**config.mk**
```make
export PLATFORM = asap7
export DESIGN_NAME = mc_ctrl
export DESIGN_NICKNAME = d
export VERILOG_FILES = /design/src/rtl/mc_ctrl.sv
export SDC_FILE = /design/constraint.sdc
export NUM_CORES = 1
export LEC_CHECK = 0
export BUFFER_PORTS_ARGS = -buffer_cell BUFx2_ASAP7_75t_R
export CAP_MARGIN = 25
export CORE_ASPECT_RATIO = 0.6
export CORE_MARGIN = 1
export CORE_UTILIZATION = 30
export CORNER = TC
export CTS_CLUSTER_SIZE = 12
export DETAILED_ROUTE_END_ITERATION = 10
export GPL_ROUTABILITY_DRIVEN = 1
export SLEW_MARGIN = 5
export SYNTH_ARGS = -nofsm -noshare
export SYNTH_HDL_FRONTEND = slang
export SYNTH_SLANG_ARGS = --single-unit
```
**constraint.sdc**
```tcl
# times in ps, capacitances in fF
create_clock -name clk -period 219 [get_ports clk]
set_input_delay 21.9 -clock clk [delete_from_list [all_inputs] [get_ports clk]]
set_output_delay 21.9 -clock clk [all_outputs]
set_load 2 [all_outputs]
```
**src/rtl/mc_ctrl.sv**
```systemverilog
// Multi-cycle MIPS control FSM: FETCH/DECODE/EXEC/MEM/WB with parametrised fetch and data-memory latency.
// Optional build macro CTRL_PERF_EN adds cycle_cnt/instr_cnt performance counters.
module mc_ctrl #(
    parameter int IF_LAT  = 1,
    parameter int MEM_LAT = 1,
    parameter int CNT_W   = 32
) (
    input  logic             clk,
    input  logic             reset,
    input  logic [5:0]       op,
    input  logic [5:0]       funct,
    input  logic             nop_in,
    input  logic             zero,
    input  logic             bgez,
`ifdef CTRL_PERF_EN
    output logic [CNT_W-1:0] cycle_cnt,
    output logic [CNT_W-1:0] instr_cnt,
`endif
    output logic             pc_write,
    output logic [1:0]       pc_src,
    output logic             ir_write,
    output logic             reg_write,
    output logic [1:0]       rd_sel,
    output logic [1:0]       grf_sel,
    output logic             alu_src,
    output logic [2:0]       alu_op,
    output logic             ext_type,
    output logic             mem_write,
    output logic [2:0]       state,
    output logic             instr_done,
    output logic             illegal
);

    typedef enum logic [2:0] {
        FETCH  = 3'd0,
        DECODE = 3'd1,
        EXEC   = 3'd2,
        MEM    = 3'd3,
        WB     = 3'd4
    } state_t;

    localparam logic [5:0] OP_RTYPE  = 6'h00;
    localparam logic [5:0] OP_REGIMM = 6'h01;
    localparam logic [5:0] OP_JAL    = 6'h03;
    localparam logic [5:0] OP_BEQ    = 6'h04;
    localparam logic [5:0] OP_SLTIU  = 6'h0B;
    localparam logic [5:0] OP_ORI    = 6'h0D;
    localparam logic [5:0] OP_LW     = 6'h23;
    localparam logic [5:0] OP_SW     = 6'h2B;
    localparam logic [5:0] FN_JR     = 6'h08;
    localparam logic [5:0] FN_ADDU   = 6'h21;
    localparam logic [5:0] FN_SUBU   = 6'h23;
    localparam logic [5:0] FN_SLT    = 6'h2A;

    localparam int MAX_LAT = (IF_LAT > MEM_LAT) ? IF_LAT : MEM_LAT;
    localparam int CW      = (MAX_LAT > 1) ? $clog2(MAX_LAT) : 1;

    state_t        state_q;
    logic [CW-1:0] wcnt;

    logic is_r, is_addu, is_subu, is_slt, is_jr, is_ori, is_sltiu;
    logic is_lw, is_sw, is_beq, is_bgez, is_jal;
    logic alu_r, legal, to_wb, to_mem, if_last, mem_last;

    assign is_r     = (op == OP_RTYPE);
    assign is_addu  = is_r && (funct == FN_ADDU);
    assign is_subu  = is_r && (funct == FN_SUBU);
    assign is_slt   = is_r && (funct == FN_SLT);
    assign is_jr    = is_r && (funct == FN_JR);
    assign is_ori   = (op == OP_ORI);
    assign is_sltiu = (op == OP_SLTIU);
    assign is_lw    = (op == OP_LW);
    assign is_sw    = (op == OP_SW);
    assign is_beq   = (op == OP_BEQ);
    assign is_bgez  = (op == OP_REGIMM);
    assign is_jal   = (op == OP_JAL);

    assign alu_r    = is_addu || is_subu || is_slt;
    assign legal    = alu_r || is_jr || is_ori || is_sltiu || is_lw || is_sw ||
                      is_beq || is_bgez || is_jal;
    assign to_wb    = alu_r || is_ori || is_sltiu;
    assign to_mem   = is_lw || is_sw;
    assign if_last  = (wcnt == CW'(IF_LAT - 1));
    assign mem_last = (wcnt == CW'(MEM_LAT - 1));
    assign state    = state_q;

    // The wait counter is only non-zero inside FETCH and MEM; every exit clears it.
    always_ff @(posedge clk or posedge reset) begin
        if (reset) begin
            state_q <= FETCH;
            wcnt    <= '0;
        end else begin
            case (state_q)
                FETCH: begin
                    if (if_last) begin
                        state_q <= DECODE;
                        wcnt    <= '0;
                    end else begin
                        wcnt <= wcnt + 1'b1;
                    end
                end
                DECODE: begin
                    wcnt    <= '0;
                    state_q <= (nop_in || !legal) ? FETCH : EXEC;
                end
                EXEC: begin
                    wcnt    <= '0;
                    state_q <= to_mem ? MEM : (to_wb ? WB : FETCH);
                end
                MEM: begin
                    if (mem_last) begin
                        state_q <= is_sw ? FETCH : WB;
                        wcnt    <= '0;
                    end else begin
                        wcnt <= wcnt + 1'b1;
                    end
                end
                default: begin
                    state_q <= FETCH;
                    wcnt    <= '0;
                end
            endcase
        end
    end

    // Outputs are gated by reset so nothing is enabled while it is held.
    always_comb begin
        pc_write   = 1'b0;
        pc_src     = 2'd0;
        ir_write   = 1'b0;
        reg_write  = 1'b0;
        rd_sel     = 2'd0;
        grf_sel    = 2'd0;
        alu_src    = 1'b0;
        alu_op     = 3'd0;
        ext_type   = 1'b0;
        mem_write  = 1'b0;
        instr_done = 1'b0;
        illegal    = 1'b0;
        if (!reset) begin
            if (state_q == EXEC || state_q == MEM || state_q == WB) begin
                alu_src  = is_ori || is_sltiu || is_lw || is_sw;
                ext_type = is_sltiu || is_lw || is_sw;
                if (is_subu || is_beq) alu_op = 3'd1;
                else if (is_ori)       alu_op = 3'd2;
                else if (is_slt)       alu_op = 3'd3;
                else if (is_sltiu)     alu_op = 3'd4;
            end
            case (state_q)
                FETCH: begin
                    ir_write = if_last;
                    pc_write = if_last;
                end
                DECODE: begin
                    illegal    = !nop_in && !legal;
                    instr_done = nop_in || !legal;
                end
                EXEC: begin
                    instr_done = !to_mem && !to_wb;
                    if (is_beq) begin
                        pc_src   = 2'd1;
                        pc_write = zero;
                    end else if (is_bgez) begin
                        pc_src   = 2'd1;
                        pc_write = bgez;
                    end else if (is_jal) begin
                        pc_write  = 1'b1;
                        pc_src    = 2'd2;
                        reg_write = 1'b1;
                        rd_sel    = 2'd2;
                        grf_sel   = 2'd3;
                    end else if (is_jr) begin
                        pc_write = 1'b1;
                        pc_src   = 2'd3;
                    end
                end
                MEM: begin
                    mem_write  = mem_last && is_sw;
                    instr_done = mem_last && is_sw;
                end
                WB: begin
                    reg_write  = 1'b1;
                    rd_sel     = is_r ? 2'd0 : 2'd1;
                    grf_sel    = is_lw ? 2'd2 : 2'd0;
                    instr_done = 1'b1;
                end
                default: ;
            endcase
        end
    end

`ifdef CTRL_PERF_EN
    always_ff @(posedge clk or posedge reset) begin
        if (reset) begin
            cycle_cnt <= '0;
            instr_cnt <= '0;
        end else begin
            cycle_cnt <= cycle_cnt + 1'b1;
            if (instr_done) instr_cnt <= instr_cnt + 1'b1;
        end
    end
`endif

endmodule
```
Word level (Yosys, flattened, before mapping):

Index checks and enable logic that the tools add are counted.

* add/sub/neg operators: 1
* eq/ne operators: 17
* muxes and demuxes: 56
* bitwise gates (word level): 1
* reductions and logical operators: 37

Operator list (count)
* $mux W3: 11
* $mux W2: 16
* $eq A6 B6 Y1 const B: 5
* $mux W1: 23
* $logic_or A1 B1 Y1: 22
* $eq A6 B4 Y1 const B: 3
* $pmux W3 S4: 1
* $pmux W2 S2: 2
* $logic_and A1 B1 Y1: 7
* $eq A3 B2 Y1 const B: 2
* $eq A6 B1 Y1 const B: 1
* $eq A6 B2 Y1 const B: 1
* $eq A6 B3 Y1 const B: 1
* $logic_not A6 Y1: 1
* $logic_not A1 Y1: 4
* $ne A2 B2 Y1 const B: 2
* $pmux W1 S2: 2
* $pmux W1 S4: 1
* $eq A3 B1 Y1 const B: 1
* $eq A3 B3 Y1 const B: 1
* $logic_not A3 Y1: 1
* $reduce_and A2 Y1: 1
* $reduce_or A2 Y1: 1
* $add A1 B1 Y1 const B: 1
* $not A1 Y1: 1

* bits in registers: 4
* output and inout port bits: 20
* logic and storage cells: 114

Logic depth before layout (Yosys ltp):

Gate-level depths: netlist (run 1).

* depth in word-level cells: 16
* mapped depth: 5
* mapped depth without buffers: 5

Least setup slack after synthesis (run 1):

No wires, ideal clock.

* path type: input port to output port
* from: input port op[3]
* to: output port instr_done
* arrival time: 223.7 ps
* setup slack: -26.6 ps
* cell stages on the path: 5
* cell sequence: OR5x1 -> OR3x1 -> AO21x2 -> AO33x2 -> OA31x2

* cells in the longest elaborated chain, start to end: 16
* elaborated cells between the ends (all ways): 33
* those cells by class: eq/ne (7); mux (2); reduce/logical (24)

Ends and longest elaborated chain
* from (decl): line 10 `input logic [5:0] op,`
* $logic_not A6 Y1: line 65 `assign is_r = (op == OP_RTYPE);`
* $logic_and A1 B1 Y1, on equally long branches: line 66, 67
* $logic_or A1 B1 Y1 (2 in a row): line 78 `assign alu_r = is_addu || is_subu || is_slt;`
* $logic_or A1 B1 Y1 (6 in a row): line 79 `assign legal = alu_r || is_jr || is_ori || is_sltiu || is_lw || is_sw ||`
* $logic_or A1 B1 Y1 (2 in a row): line 80 `is_beq || is_bgez || is_jal;`
* $logic_not A1 Y1: line 156 `instr_done = nop_in || !legal;`
* $logic_or A1 B1 Y1: line 156
* $pmux W1 S4 (*): line 149 `case (state_q)`
* $mux W1 (*): line 140 `if (!reset) begin`
* to (decl): line 30 `output logic instr_done,`

Mark *: on every way between the ends. The rest lies on a longest branch, timed or not.

Worst setup path after layout (run 1):

* from: register state_q[1] (netlist: state[1])
* to: output port instr_done

* cells in the longest elaborated chain, start to end: 3
* elaborated cells between the ends (all ways): 6
* those cells by class: eq/ne (4); mux (2)

Ends and longest elaborated chain
* from (decl): line 58 `state_t state_q;`
* from (signal assigned): line 104 `state_q <= (nop_in || !legal) ? FETCH : EXEC;`
* from (signal assigned): line 108 `state_q <= to_mem ? MEM : (to_wb ? WB : FETCH);`
* from (signal assigned): line 112 `state_q <= is_sw ? FETCH : WB;`
* $eq A3 B3 Y1 (tied with other cells): line 149
* $pmux W1 S4 (*): line 149
* $mux W1 (*): line 140

Marked as above.

==> results.rst, run 1 <==
.. list-table::
   :header-rows: 1

   * - Metric
     - Value
   * - Detailed-route wire length per cell
     - 1.677 um
   * - Flops & latches, synth
     - 3
   * - Violation count after the first detailed-routing iteration
     - 21
   * - Sum Neg Setup Slack
     - -455.2 ps
   * - Die area
     - 54.66 um2
   * - Maximum ir drop on the vdd rail
     - 2.808 mV
   * - Clock-pin transition on the worst setup and hold timing paths
     - 11 ps
   * - Detail-routed via count per cell
     - 6.401
   * - Power per cell area
     - 9109 nW/um2
   * - Crit path required time
     - 197 ps
   * - Clock root buffer
     - BUFx2_ASAP7_75t_R
   * - Synth Area per Inst
     - 0.1033 um2
   * - Overall overflow remaining after global route
     - 0
   * - Post-layout minimum cycle time
     - 261.9 ps
   * - Global routing usage summed across all routing layers
     - 0.07190
   * - Hold Fails Final Rpt
     - 0
   * - Skew final
     - 1.554 ps
   * - Maximum number of buffers from clock root to sink
     - 2
   * - Kind of capture point of the worst setup path
     - primary output
   * - Number of hold buffers added after CTS
     - 0
   * - Die X-Extent
     - 8.901 um
   * - Synth Instances
     - 83
   * - CTS H-tree lvls
     - 1
   * - Max-slew violation count
     - 0
   * - Share of Yosys cell area claimed by the top area cell type
     - 0.1327
   * - FP Rows
     - 15
   * - Die Y
     - 6.141 um
   * - Count of antenna-violating nets left after detailed routing
     - 0
   * - Violated checks
     - negative setup slack
   * - Transition time of the tightest slew-check pin
     - 46.79 ps
   * - Synthesized area
     - 8.573 um2
   * - Fraction of the cycle the final worst path needs
     - 1.196
   * - Fraction of layout instances using a drive strength above 1
     - 0.6790
   * - Kind of start point of the critical path
     - flop
   * - Routed vias
     - 1,229
   * - Synth top cells by count
     - INVx1_ASAP7_75t_R, OA21x2_ASAP7_75t_R, AND4x1_ASAP7_75t_R
   * - Antenna cells
     - 0
   * - First-pass detailed-route iteration total
     - 2
   * - Via count of the first global-routing pass
     - 1,141
   * - Number of maximum-capacitance violations
     - 0
   * - Top FF cell, synth
     - DFFASRHQNx1_ASAP7_75t_R
   * - Classification of the worst-slack hold path
     - input pin to async pin
   * - Skew-Pair Late Insertion Delay
     - 35 ps
   * - Core region area
     - 27.77 um2
   * - Final routed wirelength across all metal layers
     - 322 um
   * - DRC violation count after routing
     - 0
   * - Number of I/O port buffers
     - 36
   * - Final cell utilization of the core
     - 0.6446
   * - Number of buffers created by CTS
     - 3
   * - Yosys warning count
     - 1
   * - Max Clk Rate
     - 3819 MHz
   * - Part of the Yosys area used for sequential elements
     - 0.1327
   * - Number of top-level design ports
     - 37
   * - Share of synthesized registers carrying an async set or reset
     - 1.000
   * - Final weighted congestion of routability-driven global placement
     - 0.5020
   * - Max FFs per register
     - 3
   * - Initial core utilization
     - 0.3087
   * - TritonCTS clock tree
     - done
   * - Final Net Count
     - 180
   * - Path type of the worst setup path
     - flop to primary output
   * - Largest net degree at the start of global routing
     - 8
   * - Ranking of synthesized cells by area
     - DFFASRHQNx1_ASAP7_75t_R, OA21x2_ASAP7_75t_R, INVx1_ASAP7_75t_R
   * - Area growth from synthesis to final layout
     - 108.8%
   * - Result of the run
     - finished, violations left
   * - Final HPWL DP
     - 254.1 um
   * - Count of cell types in the netlist
     - 23
   * - Maximum net fanout on the critical path
     - 4
   * - Final setup violation count
     - 17
   * - RSZ-0062 raised after global routing
     - yes
   * - WP data arrival
     - 240 ps
   * - P_leak
     - 22.84 nW
   * - Max-slew headroom
     - 0.8538
   * - TritonCTS Sinks
     - 3
   * - Post-synthesis cell type with the largest combined area
     - DFFASRHQNx1_ASAP7_75t_R
   * - Top-count cell post-synth
     - INVx1_ASAP7_75t_R
   * - Global-route wire length before repair
     - 507 um
   * - Worst Setup Slack, final
     - -42.86 ps
-- report_power, final --
group	internal (mW)	total, mW	switching [mW]	leakage [nW]
Clock	0.0182	0.0274	0.00920	0.273
Combinational	0.0667	0.117	0.0501	22.1
Sequential	0.0166	0.0189	0.00233	0.464
-- what timing repair did --
action                     4_1_cts  5_1_grt
hold endpoints to repair         0        0
setup buffers                    5        5
setup endpoints to repair       17       19
cloned                           0        0
resized for setup               43       12
pin swaps                       14        8
-- path summary, 6_finish.rpt --
kind	startpoint	endpoint	slack, ps	cells past startpoint
min in group clk	nop_in	state[1]	24	3
min	reset	state[2]	18	3
max	state[1]	instr_done	-43	5
min reg2reg	state[0]	state[1]	108	3
max reg2reg	state[2]	state[1]	4	6
max in group asynchronous	reset	state[0]	181	3
-- worst max-delay path, stage by stage, from the launching register on --
cell                     delay, ps
DFFASRHQNx1_ASAP7_75t_R         63
BUFx3_ASAP7_75t_R               26
AND3x2_ASAP7_75t_R              34
AND4x1_ASAP7_75t_R              34
OA31x2_ASAP7_75t_R              29
BUFx6f_ASAP7_75t_R              17
-- final cells by class --
| cell class | count | area [um2] |
|---|---|---|
| clock buffers | 4 | 0.2916 |
| fillers | 143 | 9.871 |
| inverters | 16 | 0.7436 |
| multi-input cells | 61 | 7.086 |
| flip-flops and latches | 3 | 1.137 |
| well taps | 30 | 0.8748 |
| tie cells | 3 | 0.1312 |
| repair buffers | 75 | 7.640 |
-- logic make-up (layout without fill, tap and decap cells) --
| kind of cell | after synthesis | count (layout) | synth area share |
|---|---|---|---|
| other | 1 | 3 | 0.005102 |
| buffers and inverters | 18 | 95 | 0.09864 |
| DFF | 3 | 3 | 0.1327 |
| and+or+nand+nor | 36 | 36 | 0.4201 |
| AOI/OAI and AO/OA | 25 | 25 | 0.3435 |
-- layer usage --
layer  share of wire  wire length [um]  global-route usage
M7                 0                 0                   0
M6                 0                 0                   0
M5             0.059                19             0.03087
M4              0.13                43             0.02680
M3              0.41               131              0.1253
M2              0.40               128              0.1703
-- placed cells by master (no fill, tap or decap) --
cell type                count
OR4x1_ASAP7_75t_R            2
OAI21x1_ASAP7_75t_R          1
AND4x1_ASAP7_75t_R           6
AO33x2_ASAP7_75t_R           2
OR2x2_ASAP7_75t_R            4
AND5x1_ASAP7_75t_R           3
AO32x1_ASAP7_75t_R           2
OA21x2_ASAP7_75t_R           7
AO21x2_ASAP7_75t_R           1
OR5x1_ASAP7_75t_R            5
AND2x4_ASAP7_75t_R           3
AOI21x1_ASAP7_75t_R          2
BUFx6f_ASAP7_75t_R          16
AND2x2_ASAP7_75t_R           1
AND5x2_ASAP7_75t_R           1
AND3x1_ASAP7_75t_R           3
OA211x2_ASAP7_75t_R          4
OR3x1_ASAP7_75t_R            1
DFFASRHQNx1_ASAP7_75t_R      3
INVx1_ASAP7_75t_R           13
BUFx12f_ASAP7_75t_R          2
AND3x4_ASAP7_75t_R           1
NOR2x2_ASAP7_75t_R           1
NOR2x1_ASAP7_75t_R           3
TIEHIx1_ASAP7_75t_R          3
BUFx2_ASAP7_75t_R           18
OA31x2_ASAP7_75t_R           2
AO21x1_ASAP7_75t_R           4
NAND3x1_ASAP7_75t_R          1
INVx2_ASAP7_75t_R            3
AND3x2_ASAP7_75t_R           1
BUFx3_ASAP7_75t_R           43
-- stage by stage --
| step | hold slack, ps | setup slack [ps] | power (mW) | std cells | instance area (um2) |
|---|---|---|---|---|---|
| after floorplan | 17.12 | -25.89 | 0.06935 | 85 | 8.923 |
| after global placement | 54.99 | -44.76 | 0.1139 | 181 | 15.08 |
| after detailed placement | 54.94 | -47.11 | 0.1139 | 181 | 15.08 |
| after CTS | 18.25 | -47.03 | 0.1489 | 190 | 17.23 |
| after global routing | 18.56 | -48.47 | 0.1684 | 192 | 17.90 |
| final | 17.57 | -42.86 | 0.1631 | 192 | 17.90 |
(Power assumes the default switching activity.)
==> run 2: changes to the inputs <==
Settings changed: ABC_AREA from default to 1.
Clock period 219 ps to 300 ps, I/O delays scaled along.
==> run 2 against run 1 <==
- the run now ends clean
- final area down 15%
- die area is 21% higher
- critical path depth rose by 2
- total power fell by 48%
==> results.rst, run 2 <==
.. list-table::
   :header-rows: 1

   * - Metric
     - Value
   * - Result of the run
     - finished, final reports clean
   * - WP data arrival
     - 267 ps (+27 ps)
   * - Final setup violation count
     - 0 (-17)
   * - Number of top-level design ports
     - 37 (unchanged)
   * - Overall overflow remaining after global route
     - 0 (unchanged)
   * - P_leak
     - 14.45 nW (-37%)
   * - Die X-Extent
     - 9.835 um (+10%)
   * - Post-Place Setup Slack
     - 33.39 ps (+80.49 ps)
   * - Antenna cells
     - 0 (unchanged)
   * - Synth Area per Inst
     - 0.1063 um2 (+2.9%)
   * - Area growth from synthesis to final layout
     - 38.12%
   * - Max-slew violation count
     - 0 (unchanged)
   * - Fraction of layout instances using a drive strength above 1
     - 0.5473 (-0.1317)
   * - Number of I/O port buffers
     - 36 (unchanged)
   * - Worst Setup Slack, final
     - 2.865 ps (+45.72 ps)
   * - Top FF cell, synth
     - DFFASRHQNx1_ASAP7_75t_R
   * - Global-route wire length before repair
     - 429 um (-15%)
   * - Share of synthesized registers carrying an async set or reset
     - 1.000 (unchanged)
   * - Final Net Count
     - 166 (-7.8%)
   * - Count of cell types in the netlist
     - 28 (+22%)
   * - First-pass detailed-route iteration total
     - 2 (unchanged)
   * - Non-Filler Instances
     - 182 (-5.2%)
   * - Max Clk Rate
     - 3365 MHz
   * - Post-layout minimum cycle time
     - 297.1 ps
   * - Most common library cell in the layout ignoring fill and taps
     - BUFx2_ASAP7_75t_R
   * - Part of the Yosys area used for sequential elements
     - 0.1029 (-0.02975)
   * - Final HPWL DP
     - 240.5 um (-5.4%)
   * - Detail-routed via count per cell
     - 5.302 (-17%)
   * - Kind of capture point of the worst setup path
     - primary output
   * - Ranking of synthesized cells by area
     - NAND2x1_ASAP7_75t_R, DFFASRHQNx1_ASAP7_75t_R, NOR2x1_ASAP7_75t_R
   * - Max-slew headroom
     - 0.8271 (-0.02669)
   * - Maximum ir drop on the vdd rail
     - 1.559 mV (-44%)
   * - Number of maximum-capacitance violations
     - 0 (unchanged)
   * - DRC violation count after routing
     - 0 (unchanged)
   * - Share of Yosys cell area claimed by the top area cell type
     - 0.1108 (-0.02184)
   * - TritonCTS Sinks
     - 3 (unchanged)
   * - Die Y
     - 6.701 um (+9.1%)
   * - Classification of the worst-slack hold path
     - input pin to async pin
   * - Kind of start point of the critical path
     - flop
   * - Detailed-route wire length per cell
     - 1.456 um (-13%)
   * - Area of placed instances
     - 14.54 um2 (-3.6%)
   * - Number of buffers created by CTS
     - 3 (unchanged)
   * - Final weighted congestion of routability-driven global placement
     - 0.4768 (-5.0%)
   * - Maximum number of buffers from clock root to sink
     - 2 (unchanged)
   * - Cell chain of the critical path
     - INVx4 > NOR2x2 > NAND2x1 > NOR2x1 > OA211x2 > AO21x2 > BUFx3
   * - RSZ-0062 raised after global routing
     - yes
   * - Violation count after the first detailed-routing iteration
     - 2 (-90%)
   * - Fraction of the cycle the final worst path needs
     - 0.9904
   * - Clock-pin transition on the worst setup and hold timing paths
     - 11 ps (about the same)
   * - Commonest non-fill, non-tap cells in the layout
     - BUFx2_ASAP7_75t_R, NAND2x1_ASAP7_75t_R, INVx1_ASAP7_75t_R
   * - Global routing usage summed across all routing layers
     - 0.05246 (-0.01945)
   * - Synth Instances
     - 104 (+25%)
   * - Yosys warning count
     - 1 (unchanged)
   * - TritonCTS clock tree
     - done
   * - Die area
     - 65.90 um2 (+21%)
   * - Design Area, Final
     - 15.27 um2 (-15%)
   * - Largest net degree at the start of global routing
     - 10 (+2)
   * - Slowest CP cell
     - DFFASRHQNx1_ASAP7_75t_R
   * - Via count of the first global-routing pass
     - 996 (-13%)
   * - CTS H-tree lvls
     - 1 (unchanged)
   * - M3 wire length
     - 106 um (-19%)
   * - Transition time of the tightest slew-check pin
     - 55.33 ps (+8.542 ps)
   * - Path type of the worst setup path
     - flop to primary output
   * - Maximum net fanout on the critical path
     - 4 (unchanged)
   * - Biggest cell delay along the critical path
     - 71 ps (+8 ps)
   * - M2 Wirelength
     - 120 um (-6.3%)
   * - Synthesized area
     - 11.05 um2 (+29%)
   * - Power per cell area
     - 5603 nW/um2 (-38%)
   * - Placed cell count
     - 174 (-3.9%)
   * - Core region area
     - 35.69 um2 (+29%)
   * - Routed vias
     - 965 (-21%)
   * - Synth top cells by count
     - INVx1_ASAP7_75t_R, NAND2x1_ASAP7_75t_R, NOR2x1_ASAP7_75t_R
   * - Post-synthesis cell type with the largest combined area
     - NAND2x1_ASAP7_75t_R
   * - Final worst hold slack
     - 4.791 ps (-12.78 ps)
   * - FP Rows
     - 17 (+2)
   * - Flops & latches, synth
     - 3 (unchanged)
   * - Number of hold buffers added after CTS
     - 0 (unchanged)
   * - Clock root buffer
     - BUFx2_ASAP7_75t_R
   * - Crit path required time
     - 270 ps (+73 ps)
   * - Max FFs per register
     - 3 (unchanged)
   * - Hold Fails Final Rpt
     - 0 (unchanged)
   * - Count of antenna-violating nets left after detailed routing
     - 0 (unchanged)
   * - Initial core utilization
     - 0.3096 (+0.0009904)
   * - Final routed wirelength across all metal layers
     - 265 um (-18%)
   * - Skew final
     - 1.593 ps (+0.03908 ps)
   * - Skew-Pair Late Insertion Delay
     - 35 ps (about the same)
   * - Length of routed M4 wiring
     - 21 um (-51%)
==> run 2: cell type report <==
cell class | instances | area (um2)
fillers | 201 | 20.43
multi-input cells | 80 | 8.806
repair buffers | 40 | 3.018
flip-flops and latches | 3 | 1.137
well taps | 34 | 0.9914
inverters | 18 | 0.8894
clock buffers | 4 | 0.2916
tie cells | 3 | 0.1312
==> run 2: kinds of logic (layout without fill, tap and decap cells) <==
| logic type | Yosys count | in the layout | share of synthesized area |
|---|---|---|---|
| and+or+nand+nor | 59 | 59 | 0.5805 |
| AOI/OAI and AO/OA | 21 | 21 | 0.2137 |
| buffers and inverters | 20 | 62 | 0.09894 |
| DFF | 3 | 3 | 0.1029 |
| other | 1 | 3 | 0.003958 |
==> run 2: final timing paths <==
path | from | to | slack, ps | cells after the start
setup / recovery | state[2] | reg_write | 3 | 7
setup reg to reg | state[2] | state[1] | 111 | 6
hold / removal | reset | state[0] | 5 | 2
min in group clk | nop_in | state[1] | 27 | 4
max in group asynchronous | reset | state[1] | 279 | 2
hold reg to reg | state[2] | state[0] | 98 | 3
==> run 2: where the power goes <==
part / leakage (nW) / internal, mW / switching [mW]
clock: 0.273 / 0.0133 / 0.00683
sequential: 0.462 / 0.0121 / 0.00286
combinational: 13.7 / 0.0221 / 0.0284
==> run 2: repair_timing <==
| action | 4_1_cts | 5_1_grt |
|---|---|---|
| setup endpoints to repair | 6 | 4 |
| pin swaps | 1 | 7 |
| resized for setup | 2 | 4 |
| setup buffers | 1 | 3 |
==> run 2: stage by stage <==
stage                 util  power, mW  setup TNS [ps]
finish              0.4277    0.08554               0
global route        0.4277    0.08899          -15.47
CTS                 0.4187    0.08513               0
detailed placement  0.4073    0.06432               0
global placement    0.4073    0.06392               0
floorplan                -    0.04759               0
==> run 2: critical path: cells and delay by family (launching register included) <==
family          cells  cell delay, ps
compound gates      2              71
buf+inv             2              36
flops               1              71
simple gates        3              52
==> run 2: routing by layer <==
layer  vias to the layer above  GRT usage  share of wire
M4                          22    0.02506          0.079
M2                         483     0.1208           0.45
M1                         412          -              -
M5                           0    0.02493          0.060
M3                          48    0.08802           0.40
M6                           0          0              0
M7                           -          0              0
